[src/rtl/weight_bram_reader_if.sv]
// -----------------------------------------------------------------------------
// weight_bram_reader_if
// Groups the signals between the weight BRAM read controller and its
// surroundings: pass control (start/busy/done), the BRAM read port
// (addr/en/we/do) and the valid/ready weight stream (data/valid/ready/last).
//   master : the reader itself (drives busy/done, BRAM controls, stream)
//   slave  : the environment (drives start, BRAM data-out, stream ready)
// Optional macro WEIGHT_RD_CHECKSUM_EN adds the running checksum signal.
// -----------------------------------------------------------------------------
interface weight_bram_reader_if #(
    parameter int DATA_W = 16,
    parameter int ADDR_W = 5
);
    logic              start;
    logic              busy;
    logic              done;
    logic [ADDR_W-1:0] bram_addr;
    logic              bram_en;
    logic              bram_we;
    logic [DATA_W-1:0] bram_do;
    logic [DATA_W-1:0] w_data;
    logic              w_valid;
    logic              w_ready;
    logic              w_last;
`ifdef WEIGHT_RD_CHECKSUM_EN
    logic [DATA_W-1:0] checksum;
`endif

    modport master (
        input  start, bram_do, w_ready,
`ifdef WEIGHT_RD_CHECKSUM_EN
        output checksum,
`endif
        output busy, done, bram_addr, bram_en, bram_we, w_data, w_valid, w_last
    );

    modport slave (
        output start, bram_do, w_ready,
`ifdef WEIGHT_RD_CHECKSUM_EN
        input  checksum,
`endif
        input  busy, done, bram_addr, bram_en, bram_we, w_data, w_valid, w_last
    );
endinterface

[src/rtl/weight_bram_reader.sv]
// -----------------------------------------------------------------------------
// weight_bram_reader
// Streams DEPTH words out of a single-port, falling-edge-read weight BRAM as a
// valid/ready stream with LAST. A pass is launched by START in IDLE; reads are
// issued for addresses 0..DEPTH-1 and each read's data (available after the
// falling edge of the issuing cycle) is pushed into a 2-entry skid FIFO at the
// next rising edge, which lets the stream run at one word per cycle while
// still tolerating backpressure.
// Ports:
//   clk_i   : clock, all state on the rising edge
//   rst_n_i : asynchronous active-low reset
//   bus     : weight_bram_reader_if.master (start/busy/done, BRAM port, stream)
// Optional feature: define WEIGHT_RD_CHECKSUM_EN to add bus.checksum, the
// modulo-2^DATA_W sum of the words handshaked in the current pass.
// -----------------------------------------------------------------------------
module weight_bram_reader #(
    parameter int DATA_W = 16,
    parameter int DEPTH  = 28,
    parameter int ADDR_W = 5
) (
    input  logic                   clk_i,
    input  logic                   rst_n_i,
    weight_bram_reader_if.master   bus
);
    localparam int CNT_W = $clog2(DEPTH + 1);

    typedef enum logic [1:0] {
        ST_IDLE  = 2'd0,
        ST_FETCH = 2'd1,
        ST_DRAIN = 2'd2
    } state_t;

    state_t            state_q, state_d;
    logic              busy_q, busy_d;
    logic              done_q, done_d;
    logic              en_q, en_d;          // also the in-flight flag: data lands at the next edge
    logic [ADDR_W-1:0] addr_q, addr_d;
    logic [CNT_W-1:0]  issue_cnt_q, issue_cnt_d;
    logic [CNT_W-1:0]  del_cnt_q, del_cnt_d;
    logic [DATA_W-1:0] head_data_q, head_data_d;
    logic [DATA_W-1:0] skid_data_q, skid_data_d;
    logic              head_vld_q, head_vld_d;
    logic              skid_vld_q, skid_vld_d;
    logic              last_q, last_d;
    logic              pop_s, push_s, start_ok_s;
    logic [1:0]        occ_next_s;

    assign pop_s  = head_vld_q & bus.w_ready;
    assign push_s = en_q;
    // Occupancy after this edge; the issue rule keeps occupancy + in-flight <= 2.
    assign occ_next_s = {1'b0, head_vld_q} + {1'b0, skid_vld_q} + {1'b0, en_q} - {1'b0, pop_s};

    // Pass FSM and read-issue control.
    always_comb begin
        state_d     = state_q;
        busy_d      = busy_q;
        done_d      = 1'b0;
        en_d        = 1'b0;
        addr_d      = addr_q;
        issue_cnt_d = issue_cnt_q;
        start_ok_s  = 1'b0;
        case (state_q)
            ST_IDLE: begin
                if (bus.start && !done_q) begin
                    start_ok_s  = 1'b1;
                    busy_d      = 1'b1;
                    en_d        = 1'b1;
                    addr_d      = {ADDR_W{1'b0}};
                    issue_cnt_d = CNT_W'(1);
                    state_d     = (DEPTH == 1) ? ST_DRAIN : ST_FETCH;
                end else begin
                    state_d = ST_IDLE;
                end
            end
            ST_FETCH: begin
                if ((issue_cnt_q < CNT_W'(DEPTH)) && (occ_next_s < 2'd2)) begin
                    en_d        = 1'b1;
                    addr_d      = ADDR_W'(issue_cnt_q);
                    issue_cnt_d = issue_cnt_q + CNT_W'(1);
                    if (issue_cnt_q == CNT_W'(DEPTH - 1)) begin
                        state_d = ST_DRAIN;
                    end else begin
                        state_d = ST_FETCH;
                    end
                end else begin
                    state_d = ST_FETCH;
                end
            end
            ST_DRAIN: begin
                if (pop_s && last_q) begin
                    state_d = ST_IDLE;
                    busy_d  = 1'b0;
                    done_d  = 1'b1;
                end else begin
                    state_d = ST_DRAIN;
                end
            end
            default: begin
                state_d = ST_IDLE;
                busy_d  = 1'b0;
            end
        endcase
    end

    // Two-entry skid FIFO: head feeds the stream, skid catches one extra word.
    always_comb begin
        head_data_d = head_data_q;
        head_vld_d  = head_vld_q;
        skid_data_d = skid_data_q;
        skid_vld_d  = skid_vld_q;
        if (pop_s) begin
            if (skid_vld_q) begin
                head_data_d = skid_data_q;
                head_vld_d  = 1'b1;
                if (push_s) begin
                    skid_data_d = bus.bram_do;
                    skid_vld_d  = 1'b1;
                end else begin
                    skid_vld_d  = 1'b0;
                end
            end else if (push_s) begin
                head_data_d = bus.bram_do;
                head_vld_d  = 1'b1;
            end else begin
                head_vld_d  = 1'b0;
            end
        end else if (push_s) begin
            if (head_vld_q) begin
                skid_data_d = bus.bram_do;
                skid_vld_d  = 1'b1;
            end else begin
                head_data_d = bus.bram_do;
                head_vld_d  = 1'b1;
            end
        end else begin
            head_vld_d = head_vld_q;
        end
    end

    // Delivered counter; the head word's index always equals words delivered so far.
    always_comb begin
        if (start_ok_s) begin
            del_cnt_d = {CNT_W{1'b0}};
        end else if (pop_s) begin
            del_cnt_d = del_cnt_q + CNT_W'(1);
        end else begin
            del_cnt_d = del_cnt_q;
        end
        last_d = head_vld_d && (del_cnt_d == CNT_W'(DEPTH - 1));
    end

    // State, FIFO and output registers.
    always_ff @(posedge clk_i or negedge rst_n_i) begin
        if (!rst_n_i) begin
            state_q     <= ST_IDLE;
            busy_q      <= 1'b0;
            done_q      <= 1'b0;
            en_q        <= 1'b0;
            addr_q      <= {ADDR_W{1'b0}};
            issue_cnt_q <= {CNT_W{1'b0}};
            del_cnt_q   <= {CNT_W{1'b0}};
            head_data_q <= {DATA_W{1'b0}};
            skid_data_q <= {DATA_W{1'b0}};
            head_vld_q  <= 1'b0;
            skid_vld_q  <= 1'b0;
            last_q      <= 1'b0;
        end else begin
            state_q     <= state_d;
            busy_q      <= busy_d;
            done_q      <= done_d;
            en_q        <= en_d;
            addr_q      <= addr_d;
            issue_cnt_q <= issue_cnt_d;
            del_cnt_q   <= del_cnt_d;
            head_data_q <= head_data_d;
            skid_data_q <= skid_data_d;
            head_vld_q  <= head_vld_d;
            skid_vld_q  <= skid_vld_d;
            last_q      <= last_d;
        end
    end

    assign bus.busy      = busy_q;
    assign bus.done      = done_q;
    assign bus.bram_addr = addr_q;
    assign bus.bram_en   = en_q;
    assign bus.bram_we   = 1'b0;
    assign bus.w_data    = head_data_q;
    assign bus.w_valid   = head_vld_q;
    assign bus.w_last    = last_q;

`ifdef WEIGHT_RD_CHECKSUM_EN
    logic [DATA_W-1:0] cks_q, cks_d;

    // Running sum of handshaked words, restarted by each accepted START.
    always_comb begin
        if (start_ok_s) begin
            cks_d = {DATA_W{1'b0}};
        end else if (pop_s) begin
            cks_d = cks_q + head_data_q;
        end else begin
            cks_d = cks_q;
        end
    end

    // Checksum register.
    always_ff @(posedge clk_i or negedge rst_n_i) begin
        if (!rst_n_i) begin
            cks_q <= {DATA_W{1'b0}};
        end else begin
            cks_q <= cks_d;
        end
    end

    assign bus.checksum = cks_q;
`endif

    weight_bram_reader_chk u_chk (
        .clk_i   (clk_i),
        .rst_n_i (rst_n_i),
        .push_i  (push_s),
        .full_i  (head_vld_q & skid_vld_q)
    );
endmodule

// Design-error checks for the skid FIFO.
module weight_bram_reader_chk (
    input logic clk_i,
    input logic rst_n_i,
    input logic push_i,
    input logic full_i
);
    a_no_push_when_full: assert property (@(posedge clk_i) disable iff (!rst_n_i) !(push_i && full_i));
endmodule

[src/flat_wrapper.sv]
// flat-port wrapper written by rule: the top's interface ports become plain ports
module weight_bram_reader_flat 
#(
    parameter int DATA_W = 16,
    parameter int DEPTH  = 28,
    parameter int ADDR_W = 5
)
  (clk_i, rst_n_i, bus_start, bus_bram_do, bus_w_ready, bus_busy, bus_done, bus_bram_addr, bus_bram_en, bus_bram_we, bus_w_data, bus_w_valid, bus_w_last);
  weight_bram_reader_if #(.DATA_W(DATA_W), .ADDR_W(ADDR_W)) bus_i ();
  input  logic clk_i;
  input  logic rst_n_i;
  input wire logic [$bits(bus_i.start)-1:0] bus_start;
  input wire logic [$bits(bus_i.bram_do)-1:0] bus_bram_do;
  input wire logic [$bits(bus_i.w_ready)-1:0] bus_w_ready;
  output wire logic [$bits(bus_i.busy)-1:0] bus_busy;
  output wire logic [$bits(bus_i.done)-1:0] bus_done;
  output wire logic [$bits(bus_i.bram_addr)-1:0] bus_bram_addr;
  output wire logic [$bits(bus_i.bram_en)-1:0] bus_bram_en;
  output wire logic [$bits(bus_i.bram_we)-1:0] bus_bram_we;
  output wire logic [$bits(bus_i.w_data)-1:0] bus_w_data;
  output wire logic [$bits(bus_i.w_valid)-1:0] bus_w_valid;
  output wire logic [$bits(bus_i.w_last)-1:0] bus_w_last;
  assign bus_i.start = bus_start;
  assign bus_i.bram_do = bus_bram_do;
  assign bus_i.w_ready = bus_w_ready;
  assign bus_busy = bus_i.busy;
  assign bus_done = bus_i.done;
  assign bus_bram_addr = bus_i.bram_addr;
  assign bus_bram_en = bus_i.bram_en;
  assign bus_bram_we = bus_i.bram_we;
  assign bus_w_data = bus_i.w_data;
  assign bus_w_valid = bus_i.w_valid;
  assign bus_w_last = bus_i.w_last;
  weight_bram_reader #(.DATA_W(DATA_W), .DEPTH(DEPTH), .ADDR_W(ADDR_W)) u_core (.clk_i(clk_i), .rst_n_i(rst_n_i), .bus(bus_i));
endmodule
[config.mk]
export PLATFORM = asap7
export DESIGN_NAME = weight_bram_reader_flat
export DESIGN_NICKNAME = d
export VERILOG_FILES = /design/src/rtl/weight_bram_reader_if.sv /design/src/rtl/weight_bram_reader.sv /design/src/flat_wrapper.sv
export SDC_FILE = /design/constraint.sdc
export NUM_CORES = 1
export LEC_CHECK = 0
export BUFFER_PORTS_ARGS = -buffer_cell BUFx3_ASAP7_75t_R
export CELL_PAD_IN_SITES_DETAIL_PLACEMENT = 0
export CELL_PAD_IN_SITES_GLOBAL_PLACEMENT = 1
export CORE_MARGIN = 1
export CORE_UTILIZATION = 33
export CORNER = TC
export DETAILED_ROUTE_END_ITERATION = 8
export GPL_TIMING_DRIVEN = 0
export PLACE_DENSITY = 0.63
export SYNTH_ARGS = -nofsm -noshare
export SYNTH_HDL_FRONTEND = slang
export SYNTH_HIERARCHICAL = 1
export SYNTH_MINIMUM_KEEP_SIZE = 0
export SYNTH_SLANG_ARGS = --single-unit
[constraint.sdc]
# times in ps, capacitances in fF
create_clock -name clk_i -period 280 [get_ports clk_i]
set_input_delay 56 -clock clk_i [delete_from_list [all_inputs] [get_ports clk_i]]
set_output_delay 56 -clock clk_i [all_outputs]
set_load 10 [all_outputs]
### Word level (Yosys, flattened, before mapping)

Cells that the tools add are included.

* flip-flop bits (word level): 55
* bits in latches: 0
* memory bits (writable): 0
* ROM bits: 0
* bits of input ports: 20
* logic and storage cells: 85
* memories kept: 0

* add/sub/neg operators: 5
* $mul: 0
* div/mod/pow operators: 0
* order comparisons: 2
* equal/unequal tests: 10
* shift-type cells: 0
* multiplexer cells: 39
* bitwise operators: 2
* reduce and logical (&&, ||, !) cells: 15

Operator list (number)
* $mux W16: 9
* $mux W5: 6
* $pmux W5 S2: 2
* $mux W1: 16
* $add A5 B1 Y5 const B: 2
* $eq A5 B5 Y1 const B: 2
* $ne A2 B1 Y1 const B: 5
* $reduce_and A3 Y1: 3
* $reduce_bool A2 Y1: 4
* $mux W2: 3
* $pmux W2 S3: 1
* $lt A5 B5 Y1 const B: 1
* $logic_and A1 B1 Y1: 4
* $reduce_and A4 Y1: 1
* $pmux W1 S3: 1
* $add A1 B1 Y2: 1
* $add A2 B1 Y2: 1
* $eq A2 B1 Y1 const B: 1
* $eq A2 B2 Y1 const B: 1
* $logic_not A2 Y1: 1
* $lt A2 B2 Y1 const B: 1
* $ne A2 B2 Y1 const B: 1
* $pmux W1 S2: 1
* $reduce_and A2 Y1: 1
* 4 further kinds: 4

### Logic depth before layout (Yosys ltp)

Gate-level depths: netlist of the first run.

* depth in word-level cells: 7
* mapped depth: 7
* depth with buffers taken out: 4

### Least setup slack after synthesis of the first run

No wires, ideal clock.

* path kind: reg-to-reg
* start: reg u_core.head_vld_q, in the netlist u_core/bus.w_valid
* end: reg u_core.head_data_q[10], in the netlist u_core/bus.w_data[10]
* library setup time: 24.1 ps
* data arrival time: 213.9 ps
* data required time: 255.9 ps
* path slack: 42.0 ps
* stages on the path, launching flop included: 7
* buffers on the path: 2
* clock period less this slack: 238.0 ps
* path through: DFFASRHQNx1 > BUFx6f > INVx2 > AND3x1 > BUFx3 > OA211x2 > AOI21x1

* word-level cells in the longest chain between the ends: 3
* elaborated cells between the ends (all ways): 5
* those cells by class: eq/ne: 1; mux: 1; bitwise: 1; reduce/logical: 2

Ends and longest elaborated chain
* from (decl): RTL line weight_bram_reader.sv:42 `logic head_vld_q, head_vld_d;`
* from (signal assigned): RTL line weight_bram_reader.sv:177 `head_vld_q <= head_vld_d;`
* $and A1 B1 Y1: RTL line weight_bram_reader.sv:48 `assign pop_s = head_vld_q & bus.w_ready;`
* $ne A2 B2 Y1 (no line) or $reduce_bool A2 Y1 (tied branches)
* $reduce_and A3 Y1 (no line)
* to (signal assigned): RTL line weight_bram_reader.sv:162 `head_data_q <= {DATA_W{1'b0}};`
* to (signal assigned): RTL line weight_bram_reader.sv:175 `head_data_q <= head_data_d;`
* to (decl): RTL line weight_bram_reader.sv:40 `logic [DATA_W-1:0] head_data_q, head_data_d;`

Several ways; a longest one is shown, not always the timed one.
A chain may end at the register's enable or synchronous reset.

### Worst setup path after layout of the first run

* start: reg u_core.issue_cnt_q[2]
* end: reg u_core.issue_cnt_q[1]

* word-level cells in the longest chain between the ends: 4

Ends and longest elaborated chain
* from (decl): RTL line weight_bram_reader.sv:38 `logic [CNT_W-1:0] issue_cnt_q, issue_cnt_d;`
* from (signal assigned): RTL line weight_bram_reader.sv:160 `issue_cnt_q <= {CNT_W{1'b0}};`
* from (signal assigned): RTL line weight_bram_reader.sv:173 `issue_cnt_q <= issue_cnt_d;`
* $lt A5 B5 Y1: RTL line weight_bram_reader.sv:76 `if ((issue_cnt_q < CNT_W'(DEPTH)) && (occ_next_s < 2'd2)) begin`
* $logic_and A1 B1 Y1: RTL line weight_bram_reader.sv:76
* $ne A2 B1 Y1 (no line)
* $reduce_and A3 Y1 (no line)

No other way between the ends.

==> run metrics, run 1 <==
maximum vdd ir drop=0.0103 V; crit start category=flip-flop; Ys Warns=33; final setup slack of the worst path=16.9 ps; initial drt markers=38; detail-routed net length per standard cell=1.76 um; transition time at the pin with the least slew margin=172 ps; All-Layer GR Usage=0.0592; clock root buffer master=BUFx4; gpl congestion=0.505; path length in cells of the critical path=5; Worst path slowest cell=DFFASRHQNx1; class of the tightest hold or removal check=in2reg; count of buffers from port buffering=45; Detail Route M4 WL=51 um; clock sink count=55; final-layout setup total negative slack=0 ps; cells along the critical path=INVx2 -> AOI211x1 -> AOI21x1 -> BUFx3 -> AO211x2; kind of end point of the critical path=flip-flop; count of nets after finishing=408; critical path buffer and inverter count=2; total of cells resized after clock tree synthesis=0; result of the run=finished, final reports clean; static leakage power=33.7 nW; setup clock skew after layout=3.83 ps; flip-flop and latch area=20.8 um2; largest net degree at the start of global routing=56; post-detailed-routing wire length=831 um; Die Outline Area=175 um2; combined area of the multi-input logic cells=16.0 um2; share of final-layout standard cells stronger than drive strength 1=0.334; number of buffers created by CTS=5; First-pass DRT Iterations=2; width of the die=13.2 um; Synth cell types=35; count of filler cells inserted in the layout=655; Final min period=263 ps; number of violations of the max-capacitance limit=0; DRT M2 WL=362 um; Clock Pin Slew Worst Setup and Hold Paths=30 ps; area growth from synthesis to layout=23.2%; area post-placement=50.2 um2; critical path endpoint=u_core/issue_cnt_q[1]; unrepaired setup endpoints after global routing=no; via count=2890; critical path class=reg2reg; Remaining DRCs=0; Worst R2R Path Depth=5; power per standard cell area=29400 nW/um2; total setup buffers inserted after CTS=0; effective utilization at floorplan=0.336; relative slew slack=0.461; # rows=41; gate count after technology mapping=282; Mapped Avg Cell Area=0.147 um2; Non-Filler Cell Area, Final=51.2 um2; commonest register cell after synthesis=DFFASRHQNx1; fin. max-slew vios=0; number of antenna-violating nets in the routed design=0; top library cells by usage in the layout, fill and taps aside=DFFASRHQNx1 (55), TIEHIx1 (55), BUFx3 (51), INVx1 (51), NAND2x1 (22); CORE AREA=124 um2; DP Wirelength=583 um; final hold violations=0; number of levels in the clock H-tree=2; CP peak stage delay=81 ps; ratio of final minimum period to clock period=0.940; first-pass GRT wire length=1.35 mm; vias in the first global route=2721; highest clock rate=3800 MHz; Data arrival, critical path=310 ps; post-placement setup slack=21.7 ps; largest fanout on the critical path=10; Finish-stage setup viols=0; Critical R2R Capture=u_core/issue_cnt_q[1]; required time of the worst setup path=326 ps; Yosys reg bits=55; clock tree from TritonCTS=done; sequential area share after synthesis=0.502; hold buffer count at CTS=0; detailed-route vias per instance=6.14; routed length on M3=391 um; largest delay contributor family on the critical path=compound AO/OA/AOI/OAI gates; antenna diode count=0; share of synthesized registers carrying an async set or reset=1.00; cell area after synthesis=41.6 um2; die span in y=13.2 um; global route total overflow=0; number of buffers on the longest clock path=2; Worst setup startpoint=u_core/issue_cnt_q[2]; clock network latency to the later pin of the worst-skew pair=59 ps; launch point of the worst reg-to-reg path=u_core/issue_cnt_q[2]; IO Pins=47; worst-case register-to-register setup slack=17 ps
-- per-stage QoR --
stage	hold WS [ps]	cells	power [W]	util
6_report	13.5	471	0.00150	0.414
4_1_cts	12.8	471	0.00152	0.414
5_1_grt	9.03	471	0.00156	0.414
3_5_place_dp	58.3	463	0.00139	0.406
3_3_place_gp	57.7	463	0.00138	0.406
2_1_floorplan	34.8	336	0.00122	-
-- cell type report --
type,instances,share of cell area
inverter,54,0.0476
timing repair buffer,45,0.0769
multi-input combinational,151,0.313
clock buffer,8,0.0182
sequential,55,0.407
tie,56,0.0479
tap,82,0.0467
buffer,20,0.0427
-- flip-flops by register name (all words and copies together), names as in the netlist, 2 cells and up --
name	flops
u_core/skid_data_q	16
u_core/bus.w_data	16
u_core/issue_cnt_q	5
u_core/state_q	2
u_core/del_cnt_q	5
u_core/bus.bram_addr	5
-- cells in the mapped netlist, drive strengths merged (2+ instances only) --
| cell type | n | share of area |
|---|---|---|
| AND2 | 3 | 0.0063 |
| AND3 | 10 | 0.022 |
| AND4 | 4 | 0.010 |
| AND5 | 5 | 0.014 |
| AO21 | 13 | 0.029 |
| AO211 | 3 | 0.017 |
| AOI21 | 17 | 0.048 |
| AOI211 | 2 | 0.0084 |
| BUF | 20 | 0.053 |
| DFFASRHQN | 55 | 0.50 |
| INV | 54 | 0.059 |
| NAND2 | 22 | 0.046 |
| NOR2 | 4 | 0.0084 |
| OA21 | 17 | 0.042 |
| OA211 | 18 | 0.051 |
| OAI21 | 3 | 0.0084 |
| OR2 | 3 | 0.0063 |
| OR3 | 4 | 0.0084 |
| OR4 | 18 | 0.044 |
-- worst min-delay path by stage --
stage	to	from	slack (ps)	depth (start not counted)
after global routing	u_core/skid_data_q[3]	bus_bram_do[3]	9	2
after floorplan	u_core/bus.bram_addr[0]	rst_n_i	35	0
final	u_core/skid_data_q[2]	bus_bram_do[2]	14	2
after global placement	u_core/bus.w_data[11]	u_core/bus.w_data[11]	58	1
after CTS	u_core/skid_data_q[2]	bus_bram_do[2]	13	2
after detailed placement	u_core/bus.w_data[3]	u_core/bus.w_data[3]	58	1
-- per-layer routing --
layer	vias to the layer above	GRT usage	part of all wire
M7	-	0	0
M4	29	0.0192	0.061
M2	1627	0.139	0.44
M3	130	0.115	0.47
M1	1104	-	-
M5	0	0.0183	0.030
M6	0	0	0
-- logic make-up (layout without fill, tap and decap cells) --
family,count (synthesis),count (layout),synth area share
AOI/OAI and AO/OA,75,75,0.209
xor gates and xnor gates,1,1,0.00386
adders and majority gates,1,1,0.00316
buffers and inverters,74,127,0.111
DFF,55,55,0.502
other,2,56,0.00211
and+or+nand+nor,74,74,0.169
-- where the power goes --
group / switching, W / total, W / internal [W]
sequential: 0.0000802 / 0.000477 / 0.000397
combinational: 0.000520 / 0.000894 / 0.000374
clock: 0.0000730 / 0.000133 / 0.0000600
-- worst reg2reg max path: stages (launching register included) --
cell and delay [ps]:
DFFASRHQNx1 81, INVx2 24, AOI211x1 51, AOI21x1 28, BUFx3 34, AO211x2 33
Note: power is estimated with default switching activity, not from simulation.
==> run 2: changes to the inputs <==
--- a/config.mk
+++ b/config.mk
@@ -14,6 +14,7 @@
 export DETAILED_ROUTE_END_ITERATION = 8
 export GPL_TIMING_DRIVEN = 0
 export PLACE_DENSITY = 0.63
+export SETUP_SLACK_MARGIN = 40.0
 export SYNTH_ARGS = -nofsm -noshare
 export SYNTH_HDL_FRONTEND = slang
 export SYNTH_HIERARCHICAL = 1
==> run metrics, run 2 (same netlist as run 1, synthesis figures left out) <==
All-Layer GR Usage=0.0593 (was 0.0592); # rows=41 (unchanged); clock network latency to the later pin of the worst-skew pair=59 ps (about the same); most used cell, CP=BUFx6f; number of buffers on the longest clock path=2 (unchanged); result of the run=finished, final reports clean (unchanged); DRT M2 WL=361 um (was 362 um); top library cells by usage in the layout, fill and taps aside=BUFx3 (60), DFFASRHQNx1 (55), TIEHIx1 (55) (was DFFASRHQNx1 (55), TIEHIx1 (55), BUFx3 (51), INVx1 (51), NAND2x1 (22)); routed length on M3=396 um (was 391 um); cells along the critical path=BUFx6f -> AO21x2 -> OR2x2 -> BUFx6f -> BUFx12f -> NAND2x1 -> OA21x2 (was INVx2 -> AOI211x1 -> AOI21x1 -> BUFx3 -> AO211x2); Remaining DRCs=0 (unchanged); maximum vdd ir drop=0.0112 V (was 0.0103 V); post-route insts no fill=486 (was 471); most frequent standard cell in the layout excluding fill and tap cells=BUFx3; vias in the first global route=2752 (was 2721); clock tree from TritonCTS=done (unchanged); clock sink count=55 (unchanged); Worst path slowest cell=DFFASRHQNx1 (unchanged); DP Wirelength=583 um (unchanged); first-pass GRT wire length=1.36 mm (was 1.35 mm); transition time at the pin with the least slew margin=171 ps (was 172 ps); flip-flop and latch area=20.8 um2 (unchanged); detailed-route vias per instance=6.13 (was 6.14); unrepaired setup endpoints after global routing=yes (was no); detail-routed net length per standard cell=1.73 um (was 1.76 um); width of the die=13.2 um (unchanged); final hold violations=0 (unchanged); antenna diode count=0 (unchanged); effective utilization at floorplan=0.336 (unchanged); required time of the worst setup path=323 ps (was 326 ps); top layer in use=M5 (unchanged); number of levels in the clock H-tree=2 (unchanged); fin. max-slew vios=0 (unchanged); count of buffers from port buffering=45 (unchanged); IO Pins=47 (unchanged); Die Outline Area=175 um2 (unchanged); kind of end point of the critical path=flip-flop (unchanged); die span in y=13.2 um (unchanged); static leakage power=37.6 nW (was 33.7 nW); CP peak stage delay=64 ps (was 81 ps); # placed instances=463 (unchanged); highest clock rate=4180 MHz (was 3800 MHz); combined area of the multi-input logic cells=16.0 um2 (about the same); relative slew slack=0.465 (was 0.461); global route total overflow=0 (unchanged); overall power consumption=0.00160 W (was 0.00150 W); count of nets after finishing=423 (was 408); initial drt markers=39 (was 38); via count=2979 (was 2890); number of antenna-violating nets in the routed design=0 (unchanged); hold buffer count at CTS=0 (unchanged); number of buffers created by CTS=5 (unchanged); post-detailed-routing wire length=840 um (was 831 um); share of final-layout standard cells stronger than drive strength 1=0.364 (was 0.334); ratio of final minimum period to clock period=0.855 (was 0.940); Finish-stage setup viols=0 (unchanged); Data arrival, critical path=283 ps (was 310 ps); First-pass DRT Iterations=3 (was 2); Clock Pin Slew Worst Setup and Hold Paths=30 ps (about the same); CORE AREA=124 um2 (unchanged); Final min period=239 ps (was 263 ps); count of filler cells inserted in the layout=652 (was 655); area growth from synthesis to layout=28.5% (was 23.2%); clock root buffer master=BUFx4 (unchanged); largest net degree at the start of global routing=56 (unchanged); power per standard cell area=30000 nW/um2 (was 29400 nW/um2); Detail Route M4 WL=56 um (was 51 um); critical path class=reg2reg (unchanged); number of violations of the max-capacitance limit=0 (unchanged); crit start category=flip-flop (unchanged); largest fanout on the critical path=10 (unchanged); class of the tightest hold or removal check=in2reg (unchanged); gpl congestion=0.505 (unchanged); final-layout setup total negative slack=0 ps (unchanged); setup clock skew after layout=3.67 ps (was 3.83 ps)
==> run 2: cell types whose count changed in the layout (fill, tap and decap cells not counted), moves of 2 or more <==
cell,delta
BUFx12f,+2
BUFx6f,+8
BUFx2,-3
BUFx3,+9
==> run 2: power by group <==
part	switching (W)	internal [W]
sequential	0.0000807	0.000397
combinational	0.000540	0.000453
clock	0.0000723	0.0000600
==> run 2: critical path, delay by kind of cell (launching register included) <==
family / cells / cell delay (ps)
buf+inv: 3 / 68
flops: 1 / 64
compound gates: 2 / 52
simple gates: 2 / 37
==> run 2: metal layers <==
layer | GRT usage | up-vias
M7 | 0 | -
M4 | 0.0192 | 29
M3 | 0.114 | 140
M6 | 0 | 0
M2 | 0.140 | 1676
M5 | 0.0187 | 0
M1 | - | 1134
==> run 2: area by class of cell <==
cell class / instances / area share
tie cells: 56 / 0.0459
flip-flops and latches: 55 / 0.390
well taps: 82 / 0.0448
plain buffers: 20 / 0.0521
multi-input cells: 151 / 0.300
repair buffers: 60 / 0.103
clock buffers: 8 / 0.0175
inverters: 54 / 0.0470
==> run 2: path summary, 6_finish.rpt <==
path	startpoint	endpoint	slack (ps)	cells after the start
max in group asynchronous	rst_n_i	u_core/bus.w_data[5]	222	1
hold / removal	bus_bram_do[2]	u_core/skid_data_q[2]	14	2
setup reg to reg	u_core/bus.w_valid	u_core/skid_data_q[15]	41	7
min in group asynchronous	rst_n_i	u_core/bus.bram_addr[4]	21	1
setup / recovery	u_core/bus.w_valid	u_core/skid_data_q[15]	41	7
hold reg to reg	u_core/bus.w_data[0]	u_core/bus.w_data[0]	56	1
==> run 2: per-stage QoR <==
step | cell area [um2] | setup WS, ps | utilization | hold slack, ps
finish | 53.4 | 40.6 | 0.432 | 13.6
floorplan | 43.9 | 42.0 | - | 34.8
global route | 53.4 | 36.9 | 0.432 | 9.03
global placement | 50.2 | 21.7 | 0.406 | 57.7
CTS | 52.1 | 37.2 | 0.421 | 12.8
detailed placement | 50.2 | 21.7 | 0.406 | 58.3
==> run 2: what timing repair did <==
item	4_1_cts	5_1_grt
setup buffers	5	9
endpoints found under the setup margin	35	39
gates resized for setup	15	12
cloned	0	1
pin swaps	0	3
==> run 3: changes to the inputs <==
--- a/config.mk
+++ b/config.mk
@@ -9,14 +9,16 @@
 export CELL_PAD_IN_SITES_DETAIL_PLACEMENT = 0
 export CELL_PAD_IN_SITES_GLOBAL_PLACEMENT = 1
 export CORE_MARGIN = 1
-export CORE_UTILIZATION = 33
+export CORE_UTILIZATION = 46
 export CORNER = TC
 export DETAILED_ROUTE_END_ITERATION = 8
 export GPL_TIMING_DRIVEN = 0
-export PLACE_DENSITY = 0.63
+export MAX_ROUTING_LAYER = M5
+export PLACE_DENSITY = 0.82
 export SETUP_SLACK_MARGIN = 40.0
 export SYNTH_ARGS = -nofsm -noshare
 export SYNTH_HDL_FRONTEND = slang
 export SYNTH_HIERARCHICAL = 1
 export SYNTH_MINIMUM_KEEP_SIZE = 0
 export SYNTH_SLANG_ARGS = --single-unit
+export TNS_END_PERCENT = 10
==> run metrics, run 3 (same netlist as run 1, synthesis figures left out) <==
global route total overflow=0 (unchanged); die span in y=11.5 um (was 13.2 um); transition time at the pin with the least slew margin=173 ps (was 171 ps); final hold violations=0 (unchanged); clock network latency to the later pin of the worst-skew pair=56 ps (was 59 ps); crit start category=flip-flop (unchanged); number of buffers created by CTS=5 (unchanged); highest clock rate=4140 MHz (was 4180 MHz); Switch Pwr=0.000681 W (was 0.000693 W); First-pass DRT Iterations=3 (unchanged); internal power=0.000852 W (was 0.000909 W); antenna diode count=0 (unchanged); Final min period=242 ps (was 239 ps); routed length on M3=369 um (was 396 um); part of the power in registers=0.311 (was 0.298); IO Pins=47 (unchanged); setup clock skew after layout=5.52 ps (was 3.67 ps); clock root buffer master=BUFx2 (was BUFx4); vias in the first global route=2764 (was 2752); class of the tightest hold or removal check=in2reg (unchanged); number of buffers on the longest clock path=2 (unchanged); Clock Pin Slew Worst Setup and Hold Paths=48 ps (was 30 ps); Die Outline Area=132 um2 (was 175 um2); final-layout setup total negative slack=0 ps (unchanged); Non-Filler Cell Area, Final=51.9 um2 (was 53.4 um2); Clock power frac=0.058 (was 0.083); clock tree from TritonCTS=done (unchanged); via count=2927 (was 2979); area growth from synthesis to layout=24.8% (was 28.5%); Remaining DRCs=0 (unchanged); detail-routed net length per standard cell=1.68 um (was 1.73 um); count of nets after finishing=417 (was 423); result of the run=finished, final reports clean (unchanged); unrepaired setup endpoints after global routing=yes (unchanged); fin. max-slew vios=0 (unchanged); number of antenna-violating nets in the routed design=0 (unchanged); hold buffer count at CTS=0 (unchanged); post-detailed-routing wire length=778 um (was 840 um); share of final-layout standard cells stronger than drive strength 1=0.348 (was 0.364); CORE AREA=86.8 um2 (was 124 um2); area post-placement=49.8 um2 (was 50.2 um2); # rows=34 (was 41); number of violations of the max-capacitance limit=0 (unchanged); first-pass GRT wire length=1.30 mm (was 1.36 mm); clock sink count=55 (unchanged); relative slew slack=0.459 (was 0.465); Detail Route M4 WL=58 um (was 56 um); net switching share of the total power=0.444 (was 0.433); DRT M2 WL=323 um (was 361 um); final hold slack=9.42 ps (was 13.6 ps); ratio of final minimum period to clock period=0.864 (was 0.855); critical path class=reg2reg (unchanged); detailed-route vias per instance=6.31 (was 6.13); Combinational Power Share=0.631 (was 0.620); width of the die=11.5 um (was 13.2 um); DP Wirelength=551 um (was 583 um); Data arrival, critical path=284 ps (was 283 ps); initial drt markers=126 (was 39); largest fanout on the critical path=10 (unchanged); All-Layer GR Usage=0.0965 (was 0.0593); effective utilization at floorplan=0.479 (was 0.336); Finish-stage setup viols=0 (unchanged); count of buffers from port buffering=45 (unchanged); number of levels in the clock H-tree=2 (unchanged); maximum vdd ir drop=0.00734 V (was 0.0112 V); largest net degree at the start of global routing=56 (unchanged); required time of the worst setup path=322 ps (was 323 ps); top library cells by usage in the layout, fill and taps aside=BUFx3 (55), DFFASRHQNx1 (55), TIEHIx1 (55) (was BUFx3 (60), DFFASRHQNx1 (55), TIEHIx1 (55)); gpl congestion=0.570 (was 0.505); kind of end point of the critical path=flip-flop (unchanged); power per standard cell area=29600 nW/um2 (was 30000 nW/um2); static leakage power=35.6 nW (was 37.6 nW)
[run 3: changes by cell type in the layout (fill, tap and decap cells not counted)]
cell    previous run  this run
BUFx8              2         0
BUFx6f            11        10
INVx3              1         0
BUFx3             60        55
INVx4              1         2
BUFx4              5         0
INVx5              1         0
BUFx2              6        11
INVx1             50        51
[run 3: layout make-up]
cell class,instances,area (um2)
multi-input cells,151,16.0
clock buffers,6,0.437
well taps,68,1.98
tie cells,56,2.45
inverters,54,2.46
plain buffers,20,2.67
fillers,484,34.9
repair buffers,54,5.02
flip-flops and latches,55,20.8
[run 3: through the flow]
step                worst slack (ps)  total power (W)  utilization  cells
floorplan                       42.0          0.00122            -    336
global placement                22.9          0.00138        0.574    449
detailed placement              23.3          0.00138        0.574    449
CTS                             36.1          0.00151        0.591    461
global route                    32.7          0.00159        0.598    464
finish                          38.2          0.00153        0.598    464
[run 3: final timing paths]
check | from | endpoint | slack (ps) | depth (start not counted)
min in group asynchronous | rst_n_i | u_core/bus.w_data[15] | 16 | 1
setup reg to reg | u_core/skid_vld_q | u_core/skid_data_q[7] | 38 | 7
setup / recovery | u_core/skid_vld_q | u_core/skid_data_q[7] | 38 | 7
max in group asynchronous | rst_n_i | u_core/bus.w_data[6] | 219 | 1
hold / removal | bus_bram_do[15] | u_core/skid_data_q[15] | 9 | 2
hold reg to reg | u_core/bus.w_data[9] | u_core/bus.w_data[9] | 55 | 1
[run 3: power by group through the flow]
stage | sequential (W) | clock [W] | combinational, W
final | 0.000476 | 0.0000888 | 0.000968
after global routing | 0.000484 | 0.0000955 | 0.00101
after CTS | 0.000476 | 0.0000915 | 0.000941
after detailed placement | 0.000486 | 0 | 0.000896
after global placement | 0.000484 | 0 | 0.000891
after floorplan | 0.000476 | 0 | 0.000747
[run 3: timing repair]
item,4_1_cts,5_1_grt
setup buffers,6,3
endpoints found under the hold margin,0,0
endpoints found under the setup margin,35,44
gates resized for setup,12,8
[run 3: metal layers]
layer | share of wire | global-route usage | vias to the layer above
M4 | 0.075 | 0.0167 | 33
M7 | 0 | - | -
M6 | 0 | - | 0
M3 | 0.47 | 0.141 | 150
M2 | 0.42 | 0.184 | 1624
M5 | 0.033 | 0.0219 | 0
M1 | - | - | 1120
[run 3: critical path, stage by stage (launching register included)]
cell,delay (ps)
DFFASRHQNx1,71
BUFx3,25
AO21x2,25
OR2x2,24
BUFx6f,22
BUFx12f,22
NAND2x1,11
OA21x2,23
